File: config.mk
export PLATFORM = ihp-sg13g2
export DESIGN_NAME = instr_fetch_unit
export DESIGN_NICKNAME = d
export VERILOG_FILES = /design/src/rtl/instr_fetch_unit.sv
export SDC_FILE = /design/constraint.sdc
export NUM_CORES = 1
export LEC_CHECK = 0
export BUFFER_PORTS_ARGS = -buffer_cell sg13g2_buf_4
export CAP_MARGIN = 20
export CORE_UTILIZATION = 29
export CTS_CLUSTER_DIAMETER = 40
export CTS_CLUSTER_SIZE = 6
export DETAILED_ROUTE_END_ITERATION = 12
export PLACE_DENSITY_LB_ADDON = 0.15
export SYNTH_ARGS = -nofsm -noshare
export SYNTH_HDL_FRONTEND = slang
export SYNTH_SLANG_ARGS = --single-unit
File: constraint.sdc
create_clock -name clk -period 1.7 [get_ports clk]
set_clock_uncertainty 0.1 [all_clocks]
set_input_delay 0 -clock clk [delete_from_list [all_inputs] [get_ports clk]]
set_output_delay 0 -clock clk [all_outputs]
set_load 0.1 [all_outputs]
File: src/rtl/instr_fetch_unit.sv
// Instruction fetch unit: PC, synchronous imem fetch, {pc, instr} buffer with valid/ready output.
// Define IFU_SKID_BUF_EN for a 2-entry buffer (1 instr/cycle); otherwise the buffer holds 1 entry.
module instr_fetch_unit #(
    parameter int              PC_W     = 8,
    parameter int              INSTR_W  = 16,
    parameter logic [PC_W-1:0] RESET_PC = '0
) (
    input  logic               clk,
    input  logic               rst_n,
    output logic               imem_req,
    output logic [PC_W-1:0]    imem_addr,
    input  logic [INSTR_W-1:0] imem_rdata,
    output logic               instr_valid,
    input  logic               instr_ready,
    output logic [INSTR_W-1:0] instr_out,
    output logic [4:0]         opcode_out,
    output logic [PC_W-1:0]    pc_out,
    input  logic               redirect,
    input  logic [PC_W-1:0]    redirect_pc,
    output logic               halted
);

`ifdef IFU_SKID_BUF_EN
    localparam int DEPTH = 2;
`else
    localparam int DEPTH = 1;
`endif
    localparam int CNT_W = 2;

    localparam logic [1:0] S_IDLE = 2'd0;
    localparam logic [1:0] S_RUN  = 2'd1;
    localparam logic [1:0] S_HALT = 2'd2;
    localparam logic [4:0] OP_HALT = 5'h1F;

    // Handshake: an entry transfers on any rising edge where instr_valid and instr_ready are both
    // high; while instr_valid is high and instr_ready low, instr_out/opcode_out/pc_out hold.

    logic [1:0]         state;
    logic [PC_W-1:0]    pc_q;
    logic               inflight_q;
    logic [PC_W-1:0]    tag_q;
    logic [CNT_W-1:0]   count_q;
    logic [PC_W-1:0]    pc_buf [DEPTH];
    logic [INSTR_W-1:0] ins_buf[DEPTH];
    logic [PC_W-1:0]    pc_nxt [DEPTH];
    logic [INSTR_W-1:0] ins_nxt[DEPTH];

    logic             pop;
    logic             push;
    logic             halt_cap;
    logic             issue;
    logic [CNT_W-1:0] occ;
    logic [CNT_W-1:0] wr_idx;

    assign instr_valid = (count_q != '0);
    assign pop         = instr_valid & instr_ready;
    assign push        = inflight_q & ~redirect;
    assign halt_cap    = push & (imem_rdata[INSTR_W-1 -: 5] == OP_HALT);
    // Occupancy the buffer will reach once the current pop and in-flight read settle.
    assign occ         = count_q - CNT_W'(pop) + CNT_W'(inflight_q);
    assign issue       = (state == S_RUN) & ~redirect & ~halt_cap & (occ < CNT_W'(DEPTH));
    assign wr_idx      = count_q - CNT_W'(pop);

    assign imem_req   = issue;
    assign imem_addr  = pc_q;
    assign instr_out  = ins_buf[0];
    assign opcode_out = ins_buf[0][INSTR_W-1 -: 5];
    assign pc_out     = pc_buf[0];
    assign halted     = (state == S_HALT);

    // Head-at-index-0 shift buffer: pop shifts down, push lands just above the survivors.
    always_comb begin
        for (int i = 0; i < DEPTH; i++) begin
            pc_nxt[i]  = pc_buf[i];
            ins_nxt[i] = ins_buf[i];
        end
        if (pop) begin
            for (int i = 0; i < DEPTH - 1; i++) begin
                pc_nxt[i]  = pc_buf[i+1];
                ins_nxt[i] = ins_buf[i+1];
            end
        end
        if (push) begin
            for (int i = 0; i < DEPTH; i++) begin
                if (wr_idx == CNT_W'(i)) begin
                    pc_nxt[i]  = tag_q;
                    ins_nxt[i] = imem_rdata;
                end
            end
        end
    end

    always_ff @(posedge clk) begin
        if (!rst_n) begin
            state      <= S_IDLE;
            pc_q       <= RESET_PC;
            inflight_q <= 1'b0;
            tag_q      <= '0;
            count_q    <= '0;
            for (int i = 0; i < DEPTH; i++) begin
                pc_buf[i]  <= '0;
                ins_buf[i] <= '0;
            end
        end else begin
            for (int i = 0; i < DEPTH; i++) begin
                pc_buf[i]  <= pc_nxt[i];
                ins_buf[i] <= ins_nxt[i];
            end
            if (redirect) begin
                // Head may still transfer this cycle; everything behind it and in flight is dropped.
                state      <= S_RUN;
                pc_q       <= redirect_pc;
                inflight_q <= 1'b0;
                count_q    <= '0;
            end else begin
                count_q    <= count_q - CNT_W'(pop) + CNT_W'(push);
                inflight_q <= issue;
                if (issue) begin
                    pc_q  <= pc_q + PC_W'(1);
                    tag_q <= pc_q;
                end
                case (state)
                    S_IDLE:  state <= S_RUN;
                    S_RUN:   if (halt_cap) state <= S_HALT;
                    S_HALT:  state <= S_HALT;
                    default: state <= S_IDLE;
                endcase
            end
        end
    end

endmodule
---- After elaboration in Yosys (flattened, before gate mapping) ----
Memories as Yosys holds them, arrays and structs flattened.
Cells that the tools add are included.
word-level totals
  bits in registers ....................... 21
  memories kept ........................... 2
  logic and storage cells ................. 50
  input bits .............................. 28
  bits in writable memories ............... 24
memories
  name     depth  bits a word  read ports  clocked after Yosys merged registers in  wr ports  line  text
  ins_buf  1      16           1           0                                        1         44    logic [INSTR_W-1:0] ins_buf[DEPTH];
  pc_buf   1      8            1           0                                        1         43    logic [PC_W-1:0] pc_buf [DEPTH];
cells by class
  reduce and logical (&&, ||, !) cells .... 8
  eq/ne operators ......................... 5
  multiplexer cells ....................... 15
  add/subtract/negate cells ............... 4
  bitwise logic cells ..................... 9
  order comparisons ....................... 1
operator list
  cell                                                                           count
  16-bit 2-to-1 mux                                                              3
  8-bit 2-to-1 mux                                                               5
  16-bit OR reduction                                                            1
  8-bit by 1-bit adder with 8-bit output (second input constant)                 1
  8-bit OR reduction                                                             1
  1-bit AND                                                                      6
  2-bit case mux with 3 select lines                                             1
  5-bit equality test (second input constant)                                    1
  1-bit 2-to-1 mux                                                               5
  2-bit by 1-bit adder with 2-bit output                                         2
  2-bit logical NOT                                                              2
  2-bit nonzero test                                                             2
  3-bit != test (second input constant)                                          1
  1-bit NOT                                                                      3
  2-bit by 1-bit equality test with 1-bit output (second input constant)         1
  2-bit equality test (second input constant)                                    1
  2-bit by 1-bit less-than comparator with 1-bit output (second input constant)  1
  2-bit 2-to-1 mux                                                               1
  2-bit != test (second input constant)                                          1
  2-bit AND reduction                                                            1
  2-bit OR reduction                                                             1
  2-bit by 1-bit subtractor with 2-bit output                                    1

---- Depth between registers and ports, before layout ----
Gate-level depths: netlist (run 1).
  depth after elaboration ................. 8
  mapped depth ............................ 7
  mapped depth without buffers ............ 5

---- Worst setup path before layout (run 1) ----
OpenSTA, ideal clock, no wires.
  kind .................................... register -> register
  start point ............................. register pc_q[1], in the netlist imem_addr[1]
  end point ............................... register pc_q[5], in the netlist imem_addr[5]
  arrival ................................. 1,124 ps
  path buffers ............................ 0
  slack ................................... 347 ps
  stages on the path, launching flop included .. 5
  clock period less this slack ............ 1,353 ps
  cells stage by stage .................... dfrbpq_1 -> nand3_1 -> nor4_2 -> xnor2_1 -> a21oi_1
on the way
  longest elaborated chain between the ends .. 3
RTL lines
  element                                 line  text
  from (decl)                             39    logic [PC_W-1:0] pc_q;
  from (signal assigned)                  112   pc_q <= redirect_pc;
  from (signal assigned)                  119   pc_q <= pc_q + PC_W'(1);
  8-bit by 1-bit adder with 8-bit output  119
  8-bit 2-to-1 mux                        118   if (issue) begin
  8-bit 2-to-1 mux                        109   if (redirect) begin
Every way passes these cells. The select of a mux whose other input is x is not followed.
A chain may end at the register's enable or synchronous reset.

---- Worst setup path in the final report (run 1) ----
  start point ............................. register count_q[0]
  end point ............................... output imem_req
on the way
  longest elaborated chain between the ends .. 6
RTL lines
  element                                                  line  text
  from (decl)                                              42    logic [CNT_W-1:0] count_q;
  from (signal assigned)                                   116   count_q <= count_q - CNT_W'(pop) + CNT_W'(push);
  2-bit nonzero test                                       55    assign instr_valid = (count_q != '0);
  1-bit AND                                                56    assign pop = instr_valid & instr_ready;
  2-bit by 1-bit subtractor with 2-bit output *            60    assign occ = count_q - CNT_W'(pop) + CNT_W'(inflight_q);
  2-bit by 1-bit adder with 2-bit output *                 60
  2-bit by 1-bit less-than comparator with 1-bit output *  61    assign issue = (state == S_RUN) & ~redirect & ~halt_cap & (occ < CNT_W'(DEPTH));
  1-bit AND *                                              61
  to (decl)                                                10    output logic imem_req,
Every way passes the cells marked *; elsewhere a longest branch is shown, timed or not.

==> results.ini, run 1 <==
[outcome]
status=complete, no violations

[detailed_routing]
drc=0
drt_iter0_drc=90
drtPass1Iterations=4
wl_per_cell_microns=21.6
vias=1634
viasPerCell=4.72
routed_wl_microns=7480
ant_nets=0

[grt]
antenna_found_initial=0
first_global_vias=1812
grt_max_degree=9
grt_pass1_wl_microns=11600
grt_usage_pct=4.56
overflow=0

[min_path]
worstHoldPathType=in2reg

[final_layout]
fill_cells=788
drive_gt1_share_pct=25.4
syn_to_final_growth_pct=45.7
mostFrequentLayoutCell=buf_4
area.sequential_sq_um=2200
diodes=0
final_nets=373
fin_cells=346
layout_common_cells=buf_4, dfrbpq_1, tiehi, and2_1, mux2_1
multi_input_area_sq_um=1580
fin_area_sq_um=5800

[logic_synthesis]
synth_cell_type_count=31
synth_cells=197
netlist_area_sq_um=3980
syn_avg_cell_area_sq_um=20.2
yosys_warnings=1
synth-seq-cells=45
ys.flop_type=dfrbpq_1
yosysSeqAreaShare_pct=55.3

[floorplanning]
fp-row-count=30
start_util_pct=30.1
core_sq_um=13200
dieWidth_microns=152
pin_count=68
die_y_microns=152
die_area_sq_um=23200
tap_cells=0

[critical_path]
r2r_cells=6
arrival_ns=1.48
reg2reg_slack_ns=0.21
required_ns=1.60
worstSetupPathType=reg2out
rr_startpoint=count_q[0]
crit_fanout=8
crit_end=imem_req
reg2reg_to=tag_q[1]
start_kind=flop
crit_start=count_q[0]
end_kind=output pin

[timing]
timing.final.crit_period_ns=1.58
rsz0062_at_grt=no
maxSlewHeadroom_pct=85.8
setup_tns_ns=0
hold_violations=0
drv_fanout=0
fin_crit_sh_pct=92.7
fmax_mhz=635
drv_slew=0
finalSetupViolations=0
worstMarginPinSlew_ns=0.355

[flow_run]
maxCapViolCount=0

[place]
dp_cells=307
place_area_sq_um=5220
dp_hpwl_microns=5920
gp_congestion=0.527
port_buffers=67

[clocking]
clk_latency_ns=0.23
htreeDepth=3
post_cts_resized=0
cts_buffer_depth=2
cts-root-buf=buf_4
numCtsBuffers=9
cts_tree=done
path_clk_slew_ns=0.05
numClockSinks=45

[power]
vdd_drop_max_mv=1.95
total_power_mw=2.19
power.density_cell_area_nw_per_um2=378
power_leakage_nw=506

## worst max-delay path, stage by stage, from the launching register on
cell      delay (ns)
dfrbpq_1        0.22
nor2b_2         0.17
mux2_2          0.26
nor3_2          0.12
buf_1           0.23
buf_4           0.24
## power by group
part | internal, mW | switching (mW) | total, mW
registers | 1.46 | 0.0187 | 1.48
clock network | 0.200 | 0.230 | 0.430
logic | 0.129 | 0.155 | 0.283
total | 1.79 | 0.403 | 2.19
## cells in the mapped netlist, types with 3 or more instances
master	number	area, sq um
dfrbpq_1	45	2200
xnor2_1	6	87.1
nor4_1	3	32.7
mux2_2	5	99.8
nor3_1	3	27.2
nor2b_1	4	36.3
mux2_1	28	508
and2_1	35	318
nand2_1	4	29.0
inv_1	5	27.2
o21ai_1	12	109
nor2_1	4	29.0
a21oi_1	12	109
buf_1	9	65.3
## area by class of cell
class / instances / share of cell area, %
sequential: 45 / 38.0
timing repair buffer: 108 / 26.2
clock inverter: 3 / 0.281
tie: 45 / 5.63
clock buffer: 9 / 2.25
multi-input combinational: 131 / 27.2
inverter: 5 / 0.469
## state kept, by name, summed over array words and instances, names as in the netlist
| register | flops |
|---|---|
| state | 2 |
| imem_addr | 8 |
| tag_q | 8 |
| count_q | 2 |
| ins_buf | 16 |
| inflight_q | 1 |
| pc_buf | 8 |
## per-layer routing
metal   up-vias  track usage (%)  wire [microns]
Metal5        -                0               0
Metal4        0                0              48
Metal3       10             7.58            3570
Metal2      673             11.1            3860
Metal1      951                -               -
## kinds of logic (layout without fill, tap and decap cells)
logic type                after synthesis  count (layout)  synth area share (%)
and+or+nand+nor                        66              66                  16.0
DFF                                    45              45                  55.3
muxes                                  33              33                  15.3
AOI/OAI and AO/OA                      25              25                  5.83
buffers and inverters                  20             125                  4.83
xor gates and xnor gates                7               7                  2.55
other                                   1              45                 0.182
## how the worst min path moves through the flow
stage	from	to	slack (ns)	cells after the start
finish	rst_n	ins_buf[0][6]	0.22	3
global route	rst_n	ins_buf[0][6]	0.21	3
floorplan	redirect_pc[0]	imem_addr[0]	0.03	2
CTS	rst_n	ins_buf[0][6]	0.21	3
global placement	rst_n	ins_buf[0][15]	0.08	2
detailed placement	rst_n	ins_buf[0][6]	0.08	2
## per-stage QoR
step | util, % | worst slack, ns | hold slack [ns]
after detailed placement | 39.4 | 0.223 | 0.0806
final | 43.9 | 0.125 | 0.225
after floorplan | - | 0.347 | 0.0272
after CTS | 43.9 | 0.0965 | 0.212
after global routing | 43.9 | 0.000720 | 0.214
after global placement | 39.4 | 0.262 | 0.0828
## what timing repair did
action | in CTS | in global routing
setup buffers | 0 | 0
endpoints found under the hold margin | 33 | 0
hold buffers | 27 | 0
Note: power is estimated with default switching activity, not from simulation.
==> inputs of run 2 (changes only) <==
Settings changed: CORE_UTILIZATION 29 to 50.
==> results.ini, run 2 (synthesized netlist as in run 1, its figures left out) <==
[grt]
grt_max_degree=9
grt_usage_pct=7.20
first_global_vias=1812
overflow=0
grt_pass1_wl_microns=12300
antenna_found_initial=0

[min_path]
whs_path_depth=4
min_from=redirect_pc[2]
worstHoldEndpoint=imem_addr[2]
worstHoldPathType=in2reg

[floorplanning]
fp-row-count=23
die_area_sq_um=15400
start_util_pct=51.6
dieWidth_microns=124
tap_cells=0
pin_count=68
core_sq_um=7720
die_y_microns=124

[power]
p_clk_share_pct=19.6
vdd_drop_max_mv=2.84
combPwrFrac_pct=13.2
p_sw_share_pct=18.6
p_seq_share_pct=67.2
p_int_mw=1.79
power_leakage_nw=170
power.density_cell_area_nw_per_um2=376
total_power_mw=2.20
p_sw_mw=0.411

[clocking]
cts_tree=done
numCtsBuffers=9
numClockSinks=45
cts_buffer_depth=2
path_clk_slew_ns=0.05
htreeDepth=3
clk_latency_ns=0.23
cts-root-buf=buf_4

[timing]
finalSetupViolations=0
drv_slew=0
setup_tns_ns=0
fin_crit_sh_pct=89.8
whs_ns=0.251
rsz0062_at_grt=no
fmax_mhz=655
maxSlewHeadroom_pct=89.2
drv_fanout=0
hold_violations=0
worstMarginPinSlew_ns=0.270
timing.final.crit_period_ns=1.53

[final_layout]
diodes=0
fin_cells=351
syn_to_final_growth_pct=47.0
largest_reg_flops=16
top_register=ins_buf
multi_input_area_sq_um=1580
final_core_util_pct=75.9
layout_common_cells=buf_4, tiehi, dfrbpq_1, and2_1, dlygate4sd3_1
fill_cells=300
mostFrequentLayoutCell=buf_4
final_nets=378
drive_gt1_share_pct=25.1
area.sequential_sq_um=2210

[critical_path]
start_kind=flop
rr_startpoint=count_q[0]
required_ns=1.60
worstSetupPathType=reg2out
crit_fanout=8
crit_start=count_q[0]
end_kind=output pin
arrival_ns=1.43
reg2reg_slack_ns=0.25
reg2reg_to=tag_q[3]
r2r_cells=6

[place]
gp_congestion=0.504
port_buffers=67
dp_cells=306
dp_hpwl_microns=5840

[detailed_routing]
drtPass1Iterations=4
wl_per_cell_microns=22.3
routed_wl_microns=7840
vias=1734
ant_nets=0
viasPerCell=4.94
drc=0
metal3_length_microns=3280
drt_iter0_drc=114
dr.max_layer_used=Metal4
wl_metal4_microns=231
wl_metal2_microns=4330

[outcome]
status=complete, no violations

[flow_run]
maxCapViolCount=0

[run 2: through the flow]
| step | setup slack (ns) | instance area, sq um |
|---|---|---|
| after global routing | 0.0769 | 5860 |
| after detailed placement | 0.210 | 5210 |
| after floorplan | 0.347 | 4300 |
| final | 0.173 | 5860 |
| after global placement | 0.272 | 5210 |
| after CTS | 0.0101 | 5840 |
[run 2: final cells by class]
type / count / share of cell area (%)
clock buffers: 9 / 2.23
clock inverters: 3 / 0.279
tie cells: 45 / 5.57
inverters: 5 / 0.465
repair buffers: 113 / 26.8
flip-flops and latches: 45 / 37.7
multi-input cells: 131 / 27.0
[run 2: power by group through the flow]
stage / clock (mW) / sequential (mW) / combinational, mW
after global routing: 0.487 / 1.48 / 0.308
after detailed placement: 0 / 1.50 / 0.245
after global placement: 0 / 1.50 / 0.242
after floorplan: 0 / 1.56 / 0.0979
final: 0.432 / 1.48 / 0.290
after CTS: 0.447 / 1.48 / 0.288
[run 2: how the worst max path moves through the flow]
stage                              end  cells past startpoint
after global placement        tag_q[2]                      6
final                         imem_req                      5
after detailed placement      tag_q[3]                      6
after floorplan           imem_addr[5]                      4
after global routing          imem_req                      5
after CTS                 imem_addr[7]                      6
[run 2: layer usage]
layer,global-route usage [%],vias to the layer above
Metal2,20.0,743
Metal4,0,0
Metal5,0,-
Metal1,-,965
Metal3,10.1,26
[run 2: repair_timing]
item                       in CTS  in global routing
setup endpoints to repair       0                  1
hold endpoints to repair       32                  0
setup buffers                   0                  4
hold buffers                   30                  0
gates resized for setup         0                  2
[run 2: critical path, cell delays in order (launching register included)]
cell	delay [ns]
dfrbpq_1	0.23
nor2b_2	0.16
mux2_2	0.22
nor3_2	0.12
buf_1	0.23
buf_4	0.24
==> inputs of run 3 (changes only) <==
Settings changed: CELL_PAD_IN_SITES_DETAIL_PLACEMENT from default to 0, CELL_PAD_IN_SITES_GLOBAL_PLACEMENT from default to 2, CORE_MARGIN from default to 25, CORE_UTILIZATION 50 to 35.
==> results.ini, run 3 (synthesized netlist as in run 1, its figures left out) <==
[outcome]
status=complete, no violations

[clocking]
numCtsBuffers=9
path_clk_slew_ns=0.05
cts_tree=done
holdBufCountCts=27
numClockSinks=45
cts-root-buf=buf_4
clk_latency_ns=0.23
cts_setup_buffers=0
post_cts_resized=0
cts_buffer_depth=2
htreeDepth=3

[place]
dp_hpwl_microns=6230
place_ws_ns=0.272
port_buffers=67
gp_congestion=0.528

[power]
power_leakage_nw=352
p_sw_share_pct=18.7
vdd_drop_max_mv=4.99
combPwrFrac_pct=13.0
power.density_cell_area_nw_per_um2=379
p_int_mw=1.79
total_power_mw=2.21
p_sw_mw=0.413
p_clk_share_pct=19.8
p_seq_share_pct=67.2

[critical_path]
required_ns=1.60
end_kind=output pin
arrival_ns=1.40
crit_fanout=8
crit_start=count_q[0]
reg2reg_to=tag_q[4]
rr_startpoint=count_q[0]
r2r_cells=6
start_kind=flop
reg2reg_slack_ns=0.27
worstSetupPathType=reg2out
crit_end=imem_req

[final_layout]
final_core_util_pct=53.8
top_register=ins_buf
diodes=0
syn_to_final_growth_pct=46.1
drive_gt1_share_pct=25.7
layout_common_cells=buf_4, dfrbpq_1, tiehi, and2_1, mux2_1
fill_cells=610
area.sequential_sq_um=2200
final_nets=373
largest_reg_flops=16
multi_input_area_sq_um=1580
mostFrequentLayoutCell=buf_4

[detailed_routing]
drtPass1Iterations=4
viasPerCell=4.79
routed_wl_microns=8140
ant_nets=0
drt_iter0_drc=69
drc=0
vias=1656
wl_per_cell_microns=23.5

[grt]
first_global_vias=1824
grt_max_degree=9
grt_pass1_wl_microns=12500
grt_usage_pct=4.76
antenna_found_initial=0
overflow=0

[timing]
fin_crit_sh_pct=87.9
finalSetupViolations=0
worstMarginPinSlew_ns=0.225
rsz0062_at_grt=no
timing.final.crit_period_ns=1.50
fmax_mhz=669
setup_tns_ns=0
maxSlewHeadroom_pct=91.0
drv_fanout=0
drv_slew=0
setup_slack_ns=0.205
hold_violations=0

[floorplanning]
core_sq_um=10800
fp-row-count=27
tap_cells=0
dieWidth_microns=157
die_y_microns=157
start_util_pct=36.8
pin_count=68
die_area_sq_um=24600

[flow_run]
maxCapViolCount=0

[min_path]
worstHoldPathType=in2reg

run 3: final cells by class:
| type | instances | area share, % |
|---|---|---|
| clock inverters | 3 | 0.281 |
| inverters | 5 | 0.468 |
| repair buffers | 108 | 26.4 |
| multi-input cells | 131 | 27.2 |
| clock buffers | 9 | 2.24 |
| tie cells | 45 | 5.61 |
| flip-flops and latches | 45 | 37.9 |
run 3: stage by stage:
step | hold slack, ns | cell area (sq um) | cells
6_report | 0.238 | 5820 | 346
5_1_grt | 0.227 | 5820 | 346
2_1_floorplan | 0.0272 | 4300 | 241
3_3_place_gp | 0.0856 | 5230 | 307
4_1_cts | 0.203 | 5820 | 346
3_5_place_dp | 0.0856 | 5230 | 307
run 3: critical path, cell delays in order, from the launching register on:
cell,delay [ns]
dfrbpq_1,0.23
nor2b_2,0.18
mux2_2,0.26
nor3_2,0.12
buf_2,0.18
buf_4,0.20
run 3: how the worst min path moves through the flow:
stage / from / to / slack (ns) / cells past startpoint
floorplan: redirect_pc[0] / imem_addr[0] / 0.03 / 2
global placement: rst_n / imem_addr[6] / 0.09 / 3
detailed placement: rst_n / imem_addr[6] / 0.09 / 3
CTS: redirect_pc[6] / imem_addr[6] / 0.20 / 4
global route: redirect_pc[4] / imem_addr[4] / 0.23 / 4
finish: rst_n / imem_addr[4] / 0.24 / 4
run 3: layer usage:
layer	up-vias	global-route usage (%)	routed length (microns)	share of wire, %
Metal1	951	-	-	-
Metal2	700	12.6	4740	58
Metal3	5	7.08	3380	41
Metal4	0	0	22	0.27
Metal5	-	0	0	0
run 3: power groups by stage:
| stage | clock, mW | combinational (mW) | sequential, mW |
|---|---|---|---|
| after floorplan | 0 | 0.0979 | 1.56 |
| after CTS | 0.461 | 0.289 | 1.48 |
| final | 0.437 | 0.287 | 1.48 |
| after global routing | 0.502 | 0.308 | 1.48 |
| after global placement | 0 | 0.248 | 1.50 |
| after detailed placement | 0 | 0.248 | 1.50 |
